File: src/rtl/switch_debouncer_pkg.sv
// Shared board constants for the switch debouncer and its users.
// The default sample divider gives a 1 ms debounce tick at the board clock.
package switch_debouncer_pkg;

  localparam int unsigned CLK_HZ         = 100_000_000;
  localparam int unsigned DEBOUNCE_HZ    = 1_000;
  localparam int unsigned SW_WIDTH       = 8;
  localparam int unsigned SAMPLE_DIV_DEF = CLK_HZ / DEBOUNCE_HZ;
  localparam int unsigned STABLE_DEF     = 4;

  // Width needed to hold values 0..n-1; never less than one bit.
  function automatic int unsigned cnt_width(input int unsigned n);
    return (n > 1) ? $clog2(n) : 1;
  endfunction

endpackage

File: src/rtl/debounce_bit.sv
// One debounced switch bit: commits din to dout after STABLE_SAMPLES
// consecutive mismatching sample ticks.
module debounce_bit
  import switch_debouncer_pkg::*;
#(
  parameter int unsigned STABLE_SAMPLES = STABLE_DEF
) (
  input  logic clk,
  input  logic reset_n,
  input  logic tick,
  input  logic din,
  output logic dout,
  output logic commit
);

  localparam int unsigned       SW   = $clog2(STABLE_SAMPLES) + 1;
  localparam logic [SW-1:0]     LAST = SW'(STABLE_SAMPLES - 1);

  logic [SW-1:0] scnt_q, scnt_d;
  logic          dout_q, dout_d;

  always_comb begin
    scnt_d = scnt_q;
    dout_d = dout_q;
    commit = 1'b0;
    if (tick) begin
      if (din == dout_q) begin
        scnt_d = '0;
      end else if (scnt_q == LAST) begin
        dout_d = din;
        scnt_d = '0;
        commit = 1'b1;
      end else begin
        scnt_d = scnt_q + SW'(1);
      end
    end
  end

  always_ff @(posedge clk or negedge reset_n) begin
    if (!reset_n) begin
      scnt_q <= '0;
      dout_q <= 1'b0;
    end else begin
      scnt_q <= scnt_d;
      dout_q <= dout_d;
    end
  end

  assign dout = dout_q;

endmodule

File: src/rtl/switch_debouncer.sv
// Synchronises and debounces the slide switches, flags value changes and
// reports when the post-reset settle window has elapsed.
module switch_debouncer
  import switch_debouncer_pkg::*;
#(
  parameter int unsigned WIDTH          = SW_WIDTH,
  parameter int unsigned SAMPLE_DIV     = SAMPLE_DIV_DEF,
  parameter int unsigned STABLE_SAMPLES = STABLE_DEF
) (
  input  logic             clk,
  input  logic             reset_n,
  input  logic [WIDTH-1:0] sw_raw,
  output logic [WIDTH-1:0] sw_clean,
  output logic             sw_changed,
  output logic             sw_valid
);

  localparam int unsigned   PW    = cnt_width(SAMPLE_DIV);
  localparam logic [PW-1:0] PLAST = PW'(SAMPLE_DIV - 1);
  localparam int unsigned   TW    = $clog2(STABLE_SAMPLES + 1);
  localparam logic [TW-1:0] TMAX  = TW'(STABLE_SAMPLES);
  localparam logic [TW-1:0] TLAST = TW'(STABLE_SAMPLES - 1);

  logic [WIDTH-1:0] sync1_q, sync2_q;
  logic [PW-1:0]    pcnt_q, pcnt_d;
  logic [TW-1:0]    settle_q, settle_d;
  logic             valid_q, valid_d;
  logic             changed_q;
  logic             tick;
  logic [WIDTH-1:0] commit;

  assign tick = (pcnt_q == PLAST);

  always_comb begin
    pcnt_d   = tick ? '0 : pcnt_q + PW'(1);
    settle_d = settle_q;
    valid_d  = valid_q;
    if (tick && settle_q != TMAX) begin
      settle_d = settle_q + TW'(1);
    end
    // Valid rises on the same edge as any bit held high through reset commits.
    if (tick && settle_q == TLAST) begin
      valid_d = 1'b1;
    end
  end

  always_ff @(posedge clk or negedge reset_n) begin
    if (!reset_n) begin
      sync1_q   <= '0;
      sync2_q   <= '0;
      pcnt_q    <= '0;
      settle_q  <= '0;
      valid_q   <= 1'b0;
      changed_q <= 1'b0;
    end else begin
      sync1_q   <= sw_raw;
      sync2_q   <= sync1_q;
      pcnt_q    <= pcnt_d;
      settle_q  <= settle_d;
      valid_q   <= valid_d;
      changed_q <= |commit;
    end
  end

  for (genvar i = 0; i < WIDTH; i++) begin : g_bit
    debounce_bit #(
      .STABLE_SAMPLES(STABLE_SAMPLES)
    ) u_bit (
      .clk    (clk),
      .reset_n(reset_n),
      .tick   (tick),
      .din    (sync2_q[i]),
      .dout   (sw_clean[i]),
      .commit (commit[i])
    );
  end

  assign sw_changed = changed_q;
  assign sw_valid   = valid_q;

endmodule

File: config.mk
export PLATFORM = ihp-sg13g2
export DESIGN_NAME = switch_debouncer
export DESIGN_NICKNAME = d
export VERILOG_FILES = /design/src/rtl/switch_debouncer_pkg.sv /design/src/rtl/debounce_bit.sv /design/src/rtl/switch_debouncer.sv
export SDC_FILE = /design/constraint.sdc
export NUM_CORES = 1
export LEC_CHECK = 0
export BUFFER_PORTS_ARGS = -buffer_cell sg13g2_buf_2
export CORE_ASPECT_RATIO = 1.25
export CORE_MARGIN = 25
export CORE_UTILIZATION = 59
export DETAILED_ROUTE_END_ITERATION = 8
export PLACE_DENSITY_LB_ADDON = 0.25
export SLEW_MARGIN = 20
export SYNTH_ARGS = -nofsm -noshare
export SYNTH_HDL_FRONTEND = slang
export SYNTH_SLANG_ARGS = --single-unit
File: constraint.sdc
create_clock -name clk -period 1.7 [get_ports clk]
set_input_delay 0.085 -clock clk [delete_from_list [all_inputs] [get_ports clk]]
set_output_delay 0.085 -clock clk [all_outputs]
set_load 0.005 [all_outputs]
==> reports/metrics.cfg, run 1 <==
[cts]
cts.sinks=70
tritoncts=done
cts_buffers=17
cts-root-buf=buf_4
clk_latency_ps=330
clk_pin_slew_worst_paths_ps=30
htree_levels=4
clockBufferDepth=2

[floorplan]
die_y_um=157.7
nWellTaps=0
fp.dieW_um=136.2
dieArea_um2=21470
ios=20
start_util_pct=60.55
rows=28
core_um2=9043

[synthesis]
syn_area_um2=5476
yosysWarningCount=1
syn_nets=289
avgSynthCellArea_um2=19.63
synth_seq_area_share_pct=62.62
yosysUniqueCellTypes=24
ys_seq_elements=70
syn_inst=279

[drt]
postRouteAntennaNets=0
detail_route.wl_per_cell_um=21.94
top_layer=Metal4
drt_iter0_drc=108
metal2_length_um=4757
vias=1952
metal3_length_um=2654
first_pass_iters=4
wl_metal4_um=92
drc=0
viasPerCell=5.708
drt_wl_total_um=7504

[setup_path]
worstPathArrival_ps=1660
r2r_end=sw_valid
reg2reg_depth=7
startpoint=pcnt_q[7]
cp-endpoint=sw_valid
path_max_fanout=6
crit_type=register to register
start_kind=register
r2r_start=pcnt_q[7]
endpoint_kind=register
cp.required_ps=1900
ff2ff_setup_slack_ps=230

[placement]
post-dp-hpwl_um=5517
portBuffers=19
gp_congestion=0.4427
dp_slack_ps=230.0

[status]
violations=max-fanout violations
status=finished, violations left

[timing]
fin_tns_setup_ps=0
worst_pin_slew_ps=275.1
timing.final.ws_setup_ps=232.7
setup_viol=0
skew_ps=2.787
final_max_slew_viol_count=0
hold_viol_final=0
whs_ps=149.1
maxSlewHeadroom_pct=89.03
rsz0062_at_grt=no
period_share_pct=86.31
fin_crit_ps=1467
drv_fanout=1
max_freq_ghz=0.6815

[flow_run]
drv_cap=0

[global_route]
grt_max_degree=17
antenna_found_initial=0
grt_pass1_vias=2045
gr-usage-all-layers_pct=5.382
grt_overflow_total=0
grt_pass1_wl_um=12610

[cells_and_area]
layout_common_cells=70 x dfrbpq_1, 32 x nand2_1, 26 x inv_1, 25 x nor2b_1, 24 x buf_1
layout_commonest_cell=dfrbpq_1
layout-drive-gt1-share_pct=11.40
layout.nets=344
syn2layout_area_growth_pct=14.74
n_antenna_cell=0

[min_path]
hold_path.class=input port to asynchronous set/reset pin

[power_and_ir_drop]
ir_drop_mv=4.836
cellPowerDensity_nw_per_um2=548.4
p_leak_nw=206.7

==> synth_stat cells (all sizes together) <==
cell	number	area share, %
buf	15	2.1
nor2b	26	4.4
xnor2	17	4.5
and2	1	0.17
nand3	5	0.83
xor2	7	1.9
o21ai	21	3.5
and4	1	0.27
nor2	9	1.2
nand4	4	0.80
nand2	32	4.2
nand2b	1	0.17
inv	16	1.6
a21oi	10	1.7
nor4	5	1.4
mux2	8	2.7
and3	1	0.23
nor3	18	3.0
a21o	9	2.1
or4	3	0.80
dfrbpq	70	63
==> worst min-delay path by stage <==
stage / slack, ps / to / from
finish: 150 / pcnt_q[8] / reset_n
global route: 160 / sync1_q[6] / reset_n
CTS: 160 / sync1_q[6] / reset_n
detailed placement: 180 / sync1_q[0] / sw_raw[0]
global placement: 180 / sync1_q[4] / sw_raw[4]
floorplan: 120 / sync1_q[0] / sw_raw[0]
==> through the flow <==
| step | utilization [%] | power, mW | cells | area (um2) |
|---|---|---|---|---|
| 2_1_floorplan | - | 2.258 | 279 | 5476 |
| 3_3_place_gp | 63.10 | 2.292 | 307 | 5706 |
| 3_5_place_dp | 63.10 | 2.294 | 307 | 5706 |
| 4_1_cts | 69.48 | 3.473 | 342 | 6283 |
| 5_1_grt | 69.48 | 3.552 | 342 | 6283 |
| 6_report | 69.48 | 3.446 | 342 | 6283 |
==> sequential cells by signal (all words and copies together), names as in the netlist <==
name                cells
g_bit.u_bit.dout        8
settle_q                3
sync1_q                 8
sw_changed              1
sync2_q                 8
sw_valid                1
pcnt_q                 17
g_bit.u_bit.scnt_q     24
==> per-layer routing <==
metal / up-vias / track usage, %
Metal3: 12 / 7.102
Metal5: - / 0
Metal4: 0 / 0
Metal1: 1104 / -
Metal2: 836 / 15.40
==> power by group <==
part           switching [mW]  internal, mW  total, mW
logic                  0.0323        0.0238     0.0562
clock network           0.437         0.726       1.16
registers             0.00465          2.22       2.23
total                   0.474          2.97       3.45
==> critical path: stages (launching register included) <==
cell and delay (ps):
dfrbpq_1 190, nor2b_2 120, nand4_1 270, nor4_2 200, buf_1 150, buf_1 150, nand3_1 140, o21ai_1 110
==> final cells by class <==
cell class              count  area (um2)
flip-flops and latches     70        3429
fillers                   433        2760
repair buffers             51       477.2
clock buffers              17       391.9
inverters                  16       87.09
clock inverters            10       54.43
multi-input cells         178        1843
==> logic make-up after synthesis <==
logic type                count (synthesis)  share of synthesized area [%]
and+or+nand+nor                         106                          17.43
muxes                                     8                          2.651
AOI/OAI and AO/OA                        40                          7.223
DFF                                      70                          62.62
xor gates and xnor gates                 24                          6.362
buffers and inverters                    31                          3.711
==> what timing repair did <==
action,CTS,global route
resized for setup,0,0
setup buffers,0,0
hold buffers,8,0
hold endpoints to repair,8,0
(Power assumes the default switching activity.)
==> run 2: changes to the inputs <==
--- a/config.mk
+++ b/config.mk
@@ -9,6 +9,7 @@
 export CORE_ASPECT_RATIO = 1.25
 export CORE_MARGIN = 25
 export CORE_UTILIZATION = 59
+export CTS_BUF_LIST = sg13g2_buf_16
 export DETAILED_ROUTE_END_ITERATION = 8
 export PLACE_DENSITY_LB_ADDON = 0.25
 export SLEW_MARGIN = 20
==> run 2 against run 1 <==
Against the previous run: the flow still finishes with violations (max-fanout violations); critical path depth stayed put; first-iteration DRC count is 20% higher; hold slack better by 41 ps; sequential share of layout area is 3.1 points lower; wire length is 4.2% higher; setup slack worse by 7.9 ps; critical path type unchanged; flip-flop and latch count stayed put.
==> reports/metrics.cfg, run 2 (same netlist as run 1, synthesis figures left out) <==
[floorplan]
die_y_um=157.7
fp.dieW_um=136.2
nWellTaps=0
dieArea_um2=21470
ios=20
core_um2=9043
rows=28
start_util_pct=60.55

[cells_and_area]
final_cell_area_um2=6662
n_antenna_cell=0
largest-register=g_bit.u_bit.scnt_q
layout-drive-gt1-share_pct=11.40
largest_reg_flops=24
final_cells=342
layout.nets=344
layout_commonest_cell=dfrbpq_1
top_regs=g_bit.u_bit.scnt_q: 24 flops, pcnt_q: 17 flops
utilization_pct=73.68
layout_common_cells=70 x dfrbpq_1, 32 x nand2_1, 26 x inv_1, 25 x nor2b_1, 24 x buf_1
syn2layout_area_growth_pct=21.67

[setup_path]
cp.required_ps=1770
crit_top_cell=buf_1
path_max_fanout=6
startpoint=pcnt_q[7]
cp.depth=7
ff2ff_setup_slack_ps=220
cp_slowest_cell=nand4_1
reg2reg_depth=7
worstPathArrival_ps=1550
max_stage_delay_ps=270
crit_buf_inv=2
cp-endpoint=sw_valid
r2r_start=pcnt_q[7]
endpoint_kind=register
r2r_end=sw_valid
start_kind=register
crit_type=register to register
worstPathCellList=nor2b_2, nand4_1, nor4_2, buf_1, buf_1, nand3_1, o21ai_1
cp_top_family=simple AND/OR/NAND/NOR gates

[power_and_ir_drop]
cellPowerDensity_nw_per_um2=645.6
combPwrFrac_pct=1.3
p_seq_share_pct=51.9
pwr-share-clk_pct=46.8
internal_power_mw=3.708
swShare_pct=13.78
p_switching_mw=0.5927
p_leak_nw=199.4
ir_drop_mv=4.734

[drt]
postRouteAntennaNets=0
drc=0
metal3_length_um=2730
first_pass_iters=4
detail_route.wl_per_cell_um=22.86
drt_wl_total_um=7818
metal2_length_um=4945
drt_iter0_drc=130
viasPerCell=5.950
vias=2035
wl_metal4_um=142

[cts]
cts-root-buf=buf_16
cts_buffers=17
clk_latency_ps=210
htree_levels=4
clockBufferDepth=2
postCtsSetupBuffers=0
clk_pin_slew_worst_paths_ps=20
tritoncts=done
cts.sinks=70

[placement]
post-dp-hpwl_um=5517
portBuffers=19
dp_slack_ps=230.0
gp_congestion=0.4427
place_area_um2=5706
dpl.cell_count=307

[status]
status=finished, violations left
violations=max-fanout violations

[timing]
worst_pin_slew_ps=277.1
fin_crit_ps=1475
final_max_slew_viol_count=0
skew_ps=6.609
timing.final.ws_setup_ps=224.8
drv_fanout=1
maxSlewHeadroom_pct=88.95
period_share_pct=86.78
rsz0062_at_grt=no
setup_viol=0
hold_viol_final=0
max_freq_ghz=0.6779
fin_tns_setup_ps=0

[min_path]
hold_path.class=register to register

[global_route]
grt_pass1_vias=2056
antenna_found_initial=0
grt_overflow_total=0
gr-usage-all-layers_pct=5.654
grt_max_degree=17
grt_pass1_wl_um=13050

[flow_run]
drv_cap=0

[run 2: cell types whose count changed in the layout (fill, tap and decap cells not counted)]
cell,previous run,this run
buf_4,1,0
buf_8,16,0
buf_16,0,17
[run 2: per-stage QoR]
step / hold slack [ps] / total power [mW]
after floorplan: 117.2 / 2.258
after global placement: 175.9 / 2.292
after detailed placement: 176.2 / 2.294
after CTS: 190.2 / 4.326
after global routing: 191.8 / 4.403
final: 189.9 / 4.301
[run 2: repair_timing]
action / CTS / global route
resized for setup: 0 / 0
hold buffers: 8 / 0
endpoints found under the hold margin: 8 / 0
[run 2: power by group through the flow]
stage / clock, mW / sequential [mW] / combinational [mW]
after floorplan: 0 / 2.25 / 0.00947
after global placement: 0 / 2.25 / 0.0441
after detailed placement: 0 / 2.25 / 0.0454
after CTS: 2.04 / 2.23 / 0.0574
after global routing: 2.11 / 2.23 / 0.0632
final: 2.01 / 2.23 / 0.0563
[run 2: metal layers]
layer / GRT usage [%] / part of all wire, %
Metal2: 16.62 / 63
Metal5: 0 / 0
Metal3: 7.119 / 35
Metal4: 0 / 1.8
[run 2: worst min-delay path by stage]
stage	cells past startpoint	endpoint	from
detailed placement	1	sync1_q[0]	sw_raw[0]
CTS	0	sync2_q[0]	sync1_q[0]
global placement	1	sync1_q[4]	sw_raw[4]
global route	0	sync2_q[2]	sync1_q[2]
finish	0	sync2_q[2]	sync1_q[2]
floorplan	0	sync1_q[0]	sw_raw[0]
[run 2: final cells by class]
type,instances,area (um2)
fill,381,2380
inverter,16,87.09
timing repair buffer,51,477.2
clock inverter,10,54.43
clock buffer,17,771.1
multi-input combinational,178,1843
sequential,70,3429
[run 2: worst reg2reg max path, stage by stage (launching register included)]
cell      delay (ps)
dfrbpq_1         190
nor2b_2          120
nand4_1          270
nor4_2           200
buf_1            150
buf_1            160
nand3_1          140
o21ai_1          110
==> run 3: changes to the inputs <==
--- a/config.mk
+++ b/config.mk
@@ -5,10 +5,11 @@
 export SDC_FILE = /design/constraint.sdc
 export NUM_CORES = 1
 export LEC_CHECK = 0
+export ABC_AREA = 1
 export BUFFER_PORTS_ARGS = -buffer_cell sg13g2_buf_2
 export CORE_ASPECT_RATIO = 1.25
 export CORE_MARGIN = 25
-export CORE_UTILIZATION = 59
+export CORE_UTILIZATION = 58
 export CTS_BUF_LIST = sg13g2_buf_16
 export DETAILED_ROUTE_END_ITERATION = 8
 export PLACE_DENSITY_LB_ADDON = 0.25
==> run 3 against run 2 <==
Against the previous run: the flow still finishes with violations (max-fanout violations); clock-buffer cell count unchanged; sequential power about the same; first-iteration DRC count down 15%; die area down 3.7%; utilization up 0.42 points; area after synthesis down 7.2%; clock skew up 8.3 ps; highest routed layer unchanged.
==> reports/metrics.cfg, run 3 <==
[timing]
final_max_slew_viol_count=0
rsz0062_at_grt=no
skew_ps=14.89
hold_viol_final=0
fin_crit_ps=1496
worst_pin_slew_ps=229.8
fin_tns_setup_ps=0
drv_fanout=1
maxSlewHeadroom_pct=90.84
period_share_pct=88.01
setup_viol=0
max_freq_ghz=0.6684

[cells_and_area]
layout-drive-gt1-share_pct=13.55
utilization_pct=74.10
syn2layout_area_growth_pct=23.61
largest_reg_flops=24
top_regs=g_bit.u_bit.scnt_q: 24 flops, pcnt_q: 17 flops
final_cell_area_um2=6280
layout_common_cells=70 x dfrbpq_1, 35 x a21oi_1, 27 x inv_1, 25 x nor2_1
layout_commonest_cell=dfrbpq_1
layout.nets=312
final_cells=310
n_antenna_cell=0
largest-register=g_bit.u_bit.scnt_q

[power_and_ir_drop]
pwr-share-clk_pct=46.7
swShare_pct=13.53
totalPowerFinal_mw=4.286
ir_drop_mv=2.784
internal_power_mw=3.706
cellPowerDensity_nw_per_um2=682.6
p_switching_mw=0.5800
p_seq_share_pct=52.1
p_leak_nw=192.8
combPwrFrac_pct=1.2

[synthesis]
ys.flop_type=dfrbpq_1
synth_seq_area_share_pct=67.50
yosysUniqueCellTypes=22
syn_inst=247
netlist.area_leader.share_pct=67.50
yosysWarningCount=1
synth.most_common_cell=dfrbpq_1
ys_seq_elements=70
avgSynthCellArea_um2=20.57
ys_top_cells_by_count=70 x dfrbpq_1, 35 x a21oi_1, 25 x nor2_1, 17 x inv_1, 17 x nand2_1
syn_area_um2=5080
synthTopCellsByArea=dfrbpq_1 68%, a21oi_1 6.3%, nor2_1 3.6%, mux2_1 2.9%, xnor2_1 2.6%
synth_area_leader_cell=dfrbpq_1
syn_nets=257

[drt]
viasPerCell=5.861
vias=1817
first_pass_iters=4
drc=0
drt_iter0_drc=111
detail_route.wl_per_cell_um=22.24
postRouteAntennaNets=0
drt_wl_total_um=6895

[placement]
post-dp-hpwl_um=4696
place_area_um2=5300
dpl.cell_count=273
gp_congestion=0.4718
portBuffers=19

[setup_path]
crit_type=register to register
path_max_fanout=5
start_kind=register
max_stage_delay_ps=210
endpoint_kind=register
cp_slowest_cell=dfrbpq_1
worstPathArrival_ps=1580
cp.required_ps=1780
worstPathCellList=nand3_1, nor3_2, nand4_1, buf_2, nor3_2, nand4_1, nor3_1, nor2_1, nor2_2

[min_path]
hold_path.class=register to register

[global_route]
grt_max_degree=17
antenna_found_initial=0
grt_pass1_wl_um=11420
grt_overflow_total=0
grt_pass1_vias=1847
gr-usage-all-layers_pct=5.058

[floorplan]
nWellTaps=0
ios=20
dieArea_um2=20680
start_util_pct=59.94
core_um2=8475
rows=27
fp.dieW_um=133.7
die_y_um=154.6

[cts]
cts_buffers=17
clk_latency_ps=210
clk_pin_slew_worst_paths_ps=20
htree_levels=4
clockBufferDepth=2
tritoncts=done
cts.sinks=70
cts-root-buf=buf_16

[status]
violations=max-fanout violations
status=finished, violations left

[flow_run]
drv_cap=0

run 3: cell types whose count changed after synthesis, moves of 11 or more:
cell,before,now
nand2_1,32,17
nor2b_1,25,8
nor3_1,18,7
nor2_1,9,25
o21ai_1,21,2
a21oi_1,10,35
run 3: final timing paths:
path                       slack [ps]       start         end  cells past startpoint
setup / recovery                  200   pcnt_q[2]  pcnt_q[16]                      9
hold / removal                    190  sync1_q[5]  sync2_q[5]                      0
setup reg to reg                  200   pcnt_q[2]  pcnt_q[16]                      9
hold reg to reg                   190  sync1_q[5]  sync2_q[5]                      0
max in group asynchronous        1080     reset_n  sync1_q[0]                      3
min in group asynchronous         250     reset_n  pcnt_q[12]                      2
run 3: cells by family (layout without fill, tap and decap cells):
logic type / after synthesis / count (layout) / synth area share, %
and+or+nand+nor: 83 / 83 / 13.89
AOI/OAI and AO/OA: 38 / 38 / 6.857
xor gates and xnor gates: 18 / 18 / 5.143
DFF: 70 / 70 / 67.50
muxes: 8 / 8 / 2.857
buffers and inverters: 30 / 93 / 3.750
run 3: routing by layer:
metal | part of all wire [%] | global-route usage [%] | wire length (um)
Metal2 | 63 | 14.33 | 4316
Metal3 | 36 | 6.677 | 2463
Metal4 | 1.7 | 0.1113 | 115
Metal5 | 0 | 0 | 0
run 3: through the flow:
step / setup WS [ps] / hold WS [ps]
4_1_cts: 157.6 / 190.6
6_report: 203.9 / 190.6
2_1_floorplan: 416.6 / 117.2
3_3_place_gp: 273.3 / 175.7
5_1_grt: 24.23 / 194.6
3_5_place_dp: 188.3 / 176.1
run 3: power groups by stage:
stage / combinational [mW] / sequential, mW / clock, mW
final: 0.0503 / 2.23 / 2.00
after global routing: 0.0560 / 2.23 / 2.10
after CTS: 0.0510 / 2.23 / 2.03
after detailed placement: 0.0397 / 2.25 / 0
after global placement: 0.0390 / 2.25 / 0
after floorplan: 0.00635 / 2.25 / 0
run 3: area by class of cell:
| cell class | count | area, um2 |
|---|---|---|
| inverters | 18 | 99.79 |
| multi-input cells | 147 | 1468 |
| flip-flops and latches | 70 | 3429 |
| fillers | 331 | 2195 |
| repair buffers | 48 | 457.2 |
| clock inverters | 10 | 54.43 |
| clock buffers | 17 | 771.1 |
run 3: critical path, delay by kind of cell, from the launching register on:
family,cells,cell delay [ps]
flip-flops,1,210
buffers and inverters,1,110
AND/OR/NAND/NOR,8,1060
run 3: timing repair:
item | CTS | global route
hold buffers | 8 | 0
setup endpoints to repair | 0 | 2
resized for setup | 0 | 1
setup buffers | 0 | 2
hold endpoints to repair | 8 | 0
